--- config.mk ---
export PLATFORM = asap7
export DESIGN_NAME = weight_sequencer_flat
export DESIGN_NICKNAME = d
export VERILOG_FILES = /design/src/rtl/weight_sequencer_if.sv /design/src/rtl/weight_sequencer.sv /design/src/flat_wrapper.sv
export SDC_FILE = /design/constraint.sdc
export NUM_CORES = 1
export LEC_CHECK = 0
export BUFFER_PORTS_ARGS = -buffer_cell BUFx3_ASAP7_75t_R
export CORE_ASPECT_RATIO = 0.6
export CORE_UTILIZATION = 50
export CORNER = BC
export CTS_CLUSTER_SIZE = 25
export DETAILED_ROUTE_END_ITERATION = 8
export PLACE_DENSITY = 0.89
export SYNTH_ARGS = -nofsm -noshare
export SYNTH_HDL_FRONTEND = slang
export SYNTH_SLANG_ARGS = --single-unit
--- constraint.sdc ---
# times in ps, capacitances in fF
create_clock -name clk -period 535 [get_ports clk]
set_input_delay 107 -clock clk [delete_from_list [all_inputs] [get_ports clk]]
set_output_delay 107 -clock clk [all_outputs]
set_load 3 [all_outputs]
--- src/rtl/weight_sequencer_if.sv ---
// Weight stream and weight-store port bundle for weight_sequencer.
// slave  : the sequencer (stream sink, store controller).
// master : the environment (stream source and weight store).
interface weight_sequencer_if #(
    parameter int unsigned CLAUSEN = 140
);
    localparam int unsigned CW = $clog2(CLAUSEN) + 1;

    // Weight beat stream
    logic               s_valid;
    logic               s_ready;
    logic [255:0]       s_data;

    // Weight store write and read ports
    logic               wa_valid;
    logic [255:0]       wa_data;
    logic [31:0]        wa_offset;
    logic [CW-1:0]      wa_clauses;
    logic [CW-1:0]      wa_clause_no;
    logic signed [8:0]  wa_weight;

    modport slave (
        input  s_valid,
        input  s_data,
        output s_ready,
        output wa_valid,
        output wa_data,
        output wa_offset,
        output wa_clauses,
        output wa_clause_no,
        input  wa_weight
    );

    modport master (
        output s_valid,
        output s_data,
        input  s_ready,
        input  wa_valid,
        input  wa_data,
        input  wa_offset,
        input  wa_clauses,
        input  wa_clause_no,
        output wa_weight
    );
endinterface

--- src/rtl/weight_sequencer.sv ---
// Clause-weight store controller: loads a weight image as BEATS x 256-bit beats, then on start
// walks clause indices through the 3-cycle store read pipeline and sums the weights of the
// firing clauses into class_sum.
// Optional feature: define WSEQ_CLAMP_EN to clamp class_sum to [-THRESH, THRESH].
module weight_sequencer #(
    parameter int unsigned CLAUSEN = 140,
    parameter int unsigned BEATS   = 5,
    parameter int unsigned THRESH  = 128,
    localparam int unsigned CW     = $clog2(CLAUSEN) + 1,
    localparam int unsigned SUMW   = $clog2(CLAUSEN) + 9
) (
    input  logic                   clk,
    input  logic                   rst,
    weight_sequencer_if.slave      bus,
    input  logic                   start,
    input  logic [CW-1:0]          clauses,
    input  logic [CLAUSEN-1:0]     clause_fire,
    output logic                   loaded,
    output logic                   busy,
    output logic                   done,
    output logic signed [SUMW-1:0] class_sum
);

    localparam int unsigned BW = (BEATS > 1) ? $clog2(BEATS) : 1;
    localparam logic [BW-1:0] LastBeat = BW'(BEATS - 1);
    localparam logic [CW-1:0] OneClause = CW'(1);
    localparam logic signed [SUMW-1:0] ThreshPos = SUMW'(THRESH);
    localparam logic signed [SUMW-1:0] ThreshNeg = -ThreshPos;

`ifdef WSEQ_CLAMP_EN
    localparam bit ClampEn = 1'b1;
`else
    localparam bit ClampEn = 1'b0;
`endif

    typedef enum logic [2:0] {
        StIdle,
        StLoad,
        StLoaded,
        StRun,
        StDrain
    } state_e;

    state_e                 state_q;
    logic [BW-1:0]          beat_q;
    logic                   wa_valid_q;
    logic [255:0]           wa_data_q;
    logic [31:0]            wa_offset_q;
    logic [CW-1:0]          wa_clauses_q;
    logic [CW-1:0]          wa_clause_no_q;
    logic [CLAUSEN-1:0]     fire_q;
    logic [2:0]             pv_q;      // issue pipeline: valid, [2] is the tail
    logic [2:0]             pf_q;      // issue pipeline: fire bit
    logic signed [SUMW-1:0] acc_q;
    logic signed [SUMW-1:0] acc_d;
    logic signed [SUMW-1:0] class_sum_q;
    logic signed [SUMW-1:0] class_sum_d;
    logic                   loaded_q;
    logic                   busy_q;
    logic                   done_q;

    logic                   s_ready;
    logic                   beat_acc;
    logic                   start_acc;
    logic [CLAUSEN-1:0]     fire_sh;
    logic                   fire_bit;
    logic                   issue_last;
    logic                   drain_empty;

    // Handshake decode; start beats a coincident beat in LOADED, and reset blocks acceptance.
    always_comb begin
        s_ready = 1'b0;
        if (!rst) begin
            unique case (state_q)
                StIdle, StLoad: s_ready = 1'b1;
                StLoaded:       s_ready = !start;
                default:        s_ready = 1'b0;
            endcase
        end
        beat_acc    = bus.s_valid && s_ready;
        start_acc   = (state_q == StLoaded) && start;
        // Shift instead of indexing so the wider clause index needs no truncation.
        fire_sh     = fire_q >> wa_clause_no_q;
        fire_bit    = fire_sh[0];
        issue_last  = (wa_clause_no_q == (wa_clauses_q - OneClause));
        // Tail entry is consumed on this edge, so only the first two stages decide emptiness.
        drain_empty = !pv_q[0] && !pv_q[1];
    end

    // Accumulator next value and the (optionally clamped) value published to class_sum.
    always_comb begin
        acc_d = acc_q;
        if (pv_q[2] && pf_q[2]) begin
            acc_d = acc_q + SUMW'(bus.wa_weight);
        end
        class_sum_d = acc_d;
        if (ClampEn) begin
            if (acc_d > ThreshPos) begin
                class_sum_d = ThreshPos;
            end else if (acc_d < ThreshNeg) begin
                class_sum_d = ThreshNeg;
            end
        end
    end

    // Control FSM with all outputs registered.
    always_ff @(posedge clk) begin
        if (rst) begin
            state_q        <= StIdle;
            beat_q         <= '0;
            wa_valid_q     <= 1'b0;
            wa_data_q      <= '0;
            wa_offset_q    <= '0;
            wa_clauses_q   <= '0;
            wa_clause_no_q <= '0;
            fire_q         <= '0;
            pv_q           <= '0;
            pf_q           <= '0;
            acc_q          <= '0;
            class_sum_q    <= '0;
            loaded_q       <= 1'b0;
            busy_q         <= 1'b0;
            done_q         <= 1'b0;
        end else begin
            wa_valid_q <= 1'b0;
            done_q     <= 1'b0;
            pv_q       <= {pv_q[1:0], 1'b0};
            pf_q       <= {pf_q[1:0], 1'b0};
            acc_q      <= acc_d;

            if (beat_acc) begin
                wa_valid_q  <= 1'b1;
                wa_data_q   <= bus.s_data;
                wa_offset_q <= 32'(beat_q);
                if (beat_q == LastBeat) begin
                    beat_q   <= '0;
                    loaded_q <= 1'b1;
                    state_q  <= StLoaded;
                end else begin
                    beat_q   <= beat_q + 1'b1;
                    loaded_q <= 1'b0;
                    state_q  <= StLoad;
                end
            end

            unique case (state_q)
                StLoaded: begin
                    if (start_acc) begin
                        wa_clauses_q <= clauses;
                        fire_q       <= clause_fire;
                        acc_q        <= '0;
                        if (clauses == '0) begin
                            class_sum_q <= '0;
                            done_q      <= 1'b1;
                        end else begin
                            wa_clause_no_q <= '0;
                            busy_q         <= 1'b1;
                            state_q        <= StRun;
                        end
                    end
                end
                StRun: begin
                    pv_q <= {pv_q[1:0], 1'b1};
                    pf_q <= {pf_q[1:0], fire_bit};
                    if (issue_last) begin
                        state_q <= StDrain;
                    end else begin
                        wa_clause_no_q <= wa_clause_no_q + OneClause;
                    end
                end
                StDrain: begin
                    if (drain_empty) begin
                        class_sum_q <= class_sum_d;
                        done_q      <= 1'b1;
                        busy_q      <= 1'b0;
                        state_q     <= StLoaded;
                    end
                end
                default: begin
                end
            endcase
        end
    end

    assign bus.s_ready      = s_ready;
    assign bus.wa_valid     = wa_valid_q;
    assign bus.wa_data      = wa_data_q;
    assign bus.wa_offset    = wa_offset_q;
    assign bus.wa_clauses   = wa_clauses_q;
    assign bus.wa_clause_no = wa_clause_no_q;
    assign loaded           = loaded_q;
    assign busy             = busy_q;
    assign done             = done_q;
    assign class_sum        = class_sum_q;

endmodule

--- src/flat_wrapper.sv ---
// flat-port wrapper written by rule: the top's interface ports become plain ports
module weight_sequencer_flat 
#(
    parameter int unsigned CLAUSEN = 140,
    parameter int unsigned BEATS   = 5,
    parameter int unsigned THRESH  = 128,
    localparam int unsigned CW     = $clog2(CLAUSEN) + 1,
    localparam int unsigned SUMW   = $clog2(CLAUSEN) + 9
)
  (clk, rst, start, clauses, clause_fire, loaded, busy, done, class_sum, bus_s_valid, bus_s_data, bus_s_ready, bus_wa_valid, bus_wa_data, bus_wa_offset, bus_wa_clauses, bus_wa_clause_no, bus_wa_weight);
  weight_sequencer_if #(.CLAUSEN(CLAUSEN)) bus_i ();
  input  logic clk;
  input  logic rst;
  input  logic start;
  input  logic [CW-1:0] clauses;
  input  logic [CLAUSEN-1:0] clause_fire;
  output logic loaded;
  output logic busy;
  output logic done;
  output logic signed [SUMW-1:0] class_sum;
  input wire logic [$bits(bus_i.s_valid)-1:0] bus_s_valid;
  input wire logic [$bits(bus_i.s_data)-1:0] bus_s_data;
  output wire logic [$bits(bus_i.s_ready)-1:0] bus_s_ready;
  output wire logic [$bits(bus_i.wa_valid)-1:0] bus_wa_valid;
  output wire logic [$bits(bus_i.wa_data)-1:0] bus_wa_data;
  output wire logic [$bits(bus_i.wa_offset)-1:0] bus_wa_offset;
  output wire logic [$bits(bus_i.wa_clauses)-1:0] bus_wa_clauses;
  output wire logic [$bits(bus_i.wa_clause_no)-1:0] bus_wa_clause_no;
  input wire logic [$bits(bus_i.wa_weight)-1:0] bus_wa_weight;
  assign bus_i.s_valid = bus_s_valid;
  assign bus_i.s_data = bus_s_data;
  assign bus_s_ready = bus_i.s_ready;
  assign bus_wa_valid = bus_i.wa_valid;
  assign bus_wa_data = bus_i.wa_data;
  assign bus_wa_offset = bus_i.wa_offset;
  assign bus_wa_clauses = bus_i.wa_clauses;
  assign bus_wa_clause_no = bus_i.wa_clause_no;
  assign bus_i.wa_weight = bus_wa_weight;
  weight_sequencer #(.CLAUSEN(CLAUSEN), .BEATS(BEATS), .THRESH(THRESH)) u_core (.clk(clk), .rst(rst), .bus(bus_i), .start(start), .clauses(clauses), .clause_fire(clause_fire), .loaded(loaded), .busy(busy), .done(done), .class_sum(class_sum));
endmodule
==> qor.csv, run 1 <==
stage,metric,value,unit
sta,slew_headroom,2.36,%
worst_setup_path,worstPathArrival,290,ps
yosys,synth-seq-cells,467,
place,place_hpwl,6610,microns
finish,fin_util,61.3,%
detailed_routing,vias,24400,
finish,instances_no_fill,3182,
finish,mostFrequentLayoutCell,BUFx3,
yosys,yosysWarnings,1,
sta,timing.final.ws_setup,138,ps
finish,final-seq-area,136,sq um
global_route,grt-ovfl-total,0,
finish,fillers,2789,
power_and_ir_drop,power_density,8540,mW/mm^2
worst_setup_path,cp-end-kind,output pin,
worst_setup_path,critPathSlowestCell,DFFHQNx2,
sta,setup_viol,0,
worst_hold_path,worstHoldStart,u_core.pf_q[0],
job,maxCapViolations,0,
clock_network,clkLatencyLatePin,74,ps
detailed_routing,vias_per_cell,7.66,
global_route,grt_max_degree,169,
clock_network,cts_tree,done,
detailed_routing,m4WireLength,1530,microns
detailed_routing,post_drt_wl_per_cell,2.70,microns
yosys,synth_top_area_share,44.7,%
clock_network,clk_pin_slew_worst_paths,19,ps
worst_hold_path,holdPathEnd,u_core.pf_q[1],
sta,period_minus_slack,397,ps
worst_setup_path,reg2reg_depth,9,
worst_hold_path,hold_depth,1,
floorplan,start_util,50.7,%
place,port-buffer-count,716,
worst_setup_path,cp_cell_sequence,INVx1 > BUFx3,
sta,hold_viol,0,
clock_network,ctsHoldBuffers,0,
worst_setup_path,critPathLaunch,u_core.bus.wa_clause_no[0],
detailed_routing,ant_nets,0,
worst_setup_path,slowest_delay,85,ps
power_and_ir_drop,peakVddDrop,5.04,mV
sta,rsz0062_at_grt,false,
detailed_routing,wirelength_m2,2740,microns
floorplan,die-area,715,sq um
sta,hold_ws,30.7,ps
finish,nets,3414,
sta,period_share,74.3,%
yosys,syn_inst,2422,
finish,antennaDiodeCount,0,
floorplan,fp.dieH,21.1,microns
clock_network,htreeDepth,1,
detailed_routing,first_iter_violations,953,
worst_setup_path,r2r-end,u_core.pf_q[0],
clock_network,cts_max_path_buffers,3,
sta,skew,10.4,ps
worst_hold_path,hp-class,reg2reg,
worst_setup_path,critPathBufInv,2,
floorplan,fp.dieW,33.9,microns
finish,multi_input_area,135,sq um
sta,worst_pin_slew,312,ps
global_route,grt_use_total,13.9,%
yosys,synth.area.top_cells,"DFFHQNx1, OA21x2, AO21x1",
clock_network,cts_setup_buffers,0,
global_route,grt_pass1_vias,22400,
clock_network,cts_made_buffers,23,
sta,maxSlewViolCount,0,
clock_network,cts.repair.resized,0,
worst_setup_path,crit_family,buffers and inverters,
finish,final_cell_mix,"BUFx3, DFFHQNx1, INVx1",
detailed_routing,firstDrtPassIters,4,
yosys,synth-seq-area-share,44.7,%
power_and_ir_drop,p_leak,236,nW
yosys,async_flop_share,0,%
detailed_routing,drc,0,
global_route,grt_pass1_wl,12700,microns
place,pre_cts_ws,140,ps
worst_setup_path,worstPathRequired,428,ps
yosys,synthFlopType,DFFHQNx1,
yosys,synth_area,305,sq um
clock_network,clock_sinks,467,
run_status,outcome,completed,
finish,area_growth,20.9,%
floorplan,pin_count,746,
floorplan,core,601,sq um
worst_setup_path,r2r_start,u_core.bus.wa_clause_no[1],
detailed_routing,wl_m3,3440,microns
worst_setup_path,reg2reg_setup_slack,157,ps
clock_network,cts_root_buf,BUFx8,
floorplan,placementRows,70,
yosys,avgSynthCellArea,0.126,sq um
sta,tns,0,ps
yosys,synth_area_leader_cell,DFFHQNx1,
yosys,ys_types,45,
detailed_routing,wl,8580,microns
place,place.gp.congestion,0.620,
worst_setup_path,critPathLaunchType,flip-flop,
place,placed_cells,3145,
sta,clock.fmax,2520,MHz
worst_setup_path,crit_fanout,37,
finish,drive_above_1_share,46.4,%
worst_setup_path,worstSetupPathType,reg2out,
==> cell usage after synthesis, types with 11 or more instances <==
cell type    n
INVx1      388
AO21x1     306
DFFHQNx1   467
BUFx3       13
XNOR2x2     23
OR3x1       50
NAND2x1    228
OA21x2     279
OR2x2       11
OAI21x1     17
AND3x1      33
OA211x2    221
BUFx2      201
AND4x1      15
AND2x2      53
NOR2x1      29
==> layout make-up <==
type	instances	share of cell area (%)
sequential	467	37.0
multi-input combinational	1344	36.6
timing repair buffer	739	17.8
inverter	391	4.67
clock buffer	32	2.09
tap	176	1.39
tie	29	0.344
clock inverter	4	0.154
==> routing by layer <==
metal / part of all wire (%) / track usage [%]
M4: 18 / 8.24
M2: 32 / 29.8
M7: 0 / 0
M5: 10 / 7.98
M6: 0.047 / 0.0434
M3: 40 / 23.2
==> cell families after synthesis <==
group	Yosys count	synth area share [%]
AO/OA/AOI/OAI	860	28.9
buffers and inverters	610	11.1
flip-flops	467	44.7
AND/OR/NAND/NOR	441	13.0
XOR/XNOR	37	1.98
adder cells (fa/ha/maj)	6	0.282
other	1	0.0144
==> through the flow <==
| stage | total power [mW] | area (sq um) |
|---|---|---|
| floorplan | 2.05 | 306 |
| global placement | 2.31 | 360 |
| detailed placement | 2.32 | 360 |
| CTS | 3.14 | 368 |
| global route | 3.21 | 368 |
| finish | 3.14 | 368 |
==> worst register-to-register path, delay by kind of cell, from the launching register on <==
kind / cells / stage delay, ps
DFF: 1 / 72
AOI/OAI and AO/OA: 3 / 157
buffers and inverters: 1 / 53
and+or+nand+nor: 5 / 96
==> report_power, final <==
part           switching (mW)  internal [mW]  total (mW)
clock network           0.451          0.400       0.851
registers              0.0478           1.47        1.51
logic                   0.360          0.420       0.780
==> flip-flops by register name, summed over array words and instances (netlist names), 3 cells and up <==
| name | count |
|---|---|
| u_core.fire_q | 140 |
| u_core.bus.wa_offset | 3 |
| u_core.state_q | 3 |
| u_core.beat_q | 3 |
| u_core.bus.wa_clauses | 9 |
| u_core.class_sum | 17 |
| u_core.pv_q | 3 |
| u_core.acc_q | 17 |
| u_core.pf_q | 3 |
| u_core.bus.wa_data | 256 |
| u_core.bus.wa_clause_no | 9 |
==> worst max path at each step <==
stage / to / slack [ps] / depth (start not counted)
after floorplan: u_core.class_sum[8] / 201 / 11
after global placement: u_core.bus.wa_data[100] / 147 / 8
after detailed placement: u_core.bus.wa_data[115] / 140 / 8
after CTS: bus_wa_clause_no[0] / 141 / 2
after global routing: bus_wa_clause_no[0] / 123 / 2
final: bus_wa_clause_no[0] / 138 / 2
(Power assumes the default switching activity.)
==> run 2, diff against run 1 <==
==> constraint.sdc (replaced) <==
# times in ps, capacitances in fF
create_clock -name clk -period 390 [get_ports clk]
set_input_delay 78 -clock clk [delete_from_list [all_inputs] [get_ports clk]]
set_output_delay 78 -clock clk [all_outputs]
set_load 3 [all_outputs]
==> run 2 against run 1 <==
Cell count grew 0.31%; non-clock buffer count grew 11; routed wire length grew 1.2%; combinational power grew 37%; clock power grew 43%; power grew 39%; register-to-register slack lost 100 ps; critical endpoint is now u_core.bus.wa_data[60]; sequential cell count is the same; the run now ends with max-slew violations unresolved; first-iteration DRC count shrank 12%; global-route usage grew 0.19 points; hold slack lost 14 ps.
==> qor.csv, run 2 (synthesized netlist as in run 1, its figures left out) <==
stage,metric,value,unit,change
clock_network,cts_root_buf,BUFx8,,
clock_network,cts_made_buffers,23,,unchanged
floorplan,pin_count,746,,unchanged
sta,clock.fmax,3000,MHz,
place,port-buffer-count,716,,unchanged
place,place_hpwl,6680,microns,+1.0%
detailed_routing,ant_nets,0,,unchanged
finish,fillers,2692,,-3.5%
global_route,grt_pass1_wl,12900,microns,+1.6%
clock_network,cts.repair.resized,0,,unchanged
worst_hold_path,worstHoldStart,bus_s_data[239],,
finish,mostFrequentLayoutCell,BUFx3,,
finish,fin_util,61.6,%,+0.31 points
clock_network,clock_sinks,467,,unchanged
run_status,failed_checks,max-slew violations,,
finish,drive_above_1_share,46.6,%,+0.18 points
detailed_routing,firstDrtPassIters,4,,unchanged
sta,period_minus_slack,333,ps,
detailed_routing,first_iter_violations,843,,-12%
place,place.gp.congestion,0.612,,-1.3%
sta,slew_headroom,-8.69,%,-11 points
power_and_ir_drop,finalPower,4.36,mW,+39%
finish,final_cell_mix,"BUFx3, DFFHQNx1, INVx1",,
global_route,grt_use_total,14.1,%,+0.19 points
finish,antennaDiodeCount,0,,unchanged
clock_network,clk_pin_slew_worst_paths,16,ps,-3 ps
detailed_routing,vias_per_cell,7.61,,-0.55%
clock_network,cts_tree,done,,
clock_network,clkLatencyLatePin,75,ps,about the same
finish,area_growth,21.5,%,
worst_setup_path,worstSetupPathType,reg2reg,,
detailed_routing,wirelength_m2,2660,microns,-2.7%
global_route,grt_pass1_vias,22600,,+0.87%
sta,hold_viol,0,,unchanged
global_route,grt_max_degree,169,,unchanged
worst_setup_path,worstPathArrival,401,ps,+111 ps
power_and_ir_drop,peakVddDrop,7.37,mV,+46%
floorplan,start_util,50.7,%,unchanged
detailed_routing,m4WireLength,1660,microns,+8.2%
detailed_routing,wl_m3,3520,microns,+2.3%
worst_setup_path,r2r_start,u_core.state_q[1],,
worst_setup_path,cp-end-kind,flip-flop,,
worst_hold_path,hp-class,in2reg,,
finish,nets,3425,,+0.32%
worst_setup_path,worstPathRequired,458,ps,+30 ps
finish,final_area,370,sq um,+0.51%
detailed_routing,vias,24300,,-0.24%
detailed_routing,wl,8680,microns,+1.2%
finish,largest_reg_flops,256,,unchanged
floorplan,core,601,sq um,unchanged
worst_setup_path,crit_fanout,113,,+210%
place,dpl_cell_area,361,sq um,+0.37%
job,maxCapViolations,0,,unchanged
worst_setup_path,critPathLaunchType,flip-flop,,
sta,worst_pin_slew,348,ps,+35.3 ps
clock_network,ctsHoldBuffers,0,,unchanged
sta,tns,0,ps,unchanged
sta,setup_viol,0,,unchanged
clock_network,cts_setup_buffers,0,,unchanged
power_and_ir_drop,power_density,11800,mW/mm^2,+38%
global_route,grt-ovfl-total,0,,unchanged
sta,maxSlewViolCount,56,,+56
clock_network,cts_max_path_buffers,3,,unchanged
detailed_routing,drc,0,,unchanged
clock_network,htreeDepth,1,,unchanged
worst_setup_path,critPathLaunch,u_core.state_q[1],,
power_and_ir_drop,p_leak,239,nW,+1.3%
floorplan,placementRows,70,,unchanged
sta,period_share,85.4,%,
run_status,outcome,"finished, violations left",,
detailed_routing,post_drt_wl_per_cell,2.72,microns,+0.90%
floorplan,fp.dieH,21.1,microns,unchanged
sta,rsz0062_at_grt,false,,
sta,skew,10.4,ps,-0.0764 ps
floorplan,fp.dieW,33.9,microns,unchanged
floorplan,die-area,715,sq um,unchanged
==> run 2: cell count changes in the layout (fill, tap and decap cells not counted), moves of 2 or more <==
| cell | before | now |
|---|---|---|
| BUFx2 | 7 | 3 |
| BUFx3 | 729 | 736 |
| BUFx24 | 0 | 2 |
| INVx3 | 4 | 6 |
| BUFx6f | 9 | 11 |
==> run 2: path summary, 6_finish.rpt <==
check / slack (ps) / to / depth (start not counted)
min: 17 / u_core.bus.wa_data[239] / 2
min reg2reg: 28 / u_core.pf_q[2] / 1
max reg2reg: 57 / u_core.bus.wa_data[60] / 6
max: 57 / u_core.bus.wa_data[60] / 6
==> run 2: routing by layer <==
layer	global-route usage [%]	share of wire [%]	vias up
M7	0	0	-
M2	28.9	31	12400
M6	0	0.012	0
M5	7.74	9.7	12
M3	23.7	41	2141
M4	9.91	19	637
M1	-	-	9071
==> run 2: through the flow <==
step                      setup WS [ps]  hold WS, ps  std cells
after floorplan                    85.3         32.8       2450
after global placement             62.0         33.4       3155
after detailed placement           62.9         33.4       3155
after CTS                          62.5         10.7       3190
after global routing               56.8         10.6       3192
final                              56.9         16.6       3192
==> run 2: layout make-up <==
type / count / area (sq um) / share of cell area, %
Clock inverter: 4 / 0.292 / 0.0788
Timing Repair Buffer: 750 / 67.1 / 18.1
Tie cell: 29 / 1.27 / 0.343
Clock buffer: 31 / 8.18 / 2.21
Tap cell: 176 / 5.13 / 1.39
Inverter: 391 / 17.2 / 4.65
Multi-Input combinational cell: 1344 / 135 / 36.4
Sequential cell: 467 / 136 / 36.8
==> run 2: power by group <==
group / internal, mW / total [mW] / leakage [nW] / switching [mW]
Combinational: 0.576 / 1.07 / 156 / 0.496
Sequential: 2.01 / 2.07 / 75.2 / 0.0641
Clock: 0.591 / 1.22 / 8.25 / 0.626
==> run 2: worst max-delay path: stages (launching register included) <==
cell and delay (ps):
DFFHQNx1 51, AO21x1 16, AND3x1 29, NAND2x2 12, BUFx6f 21, BUFx6f 27, OA21x2 56
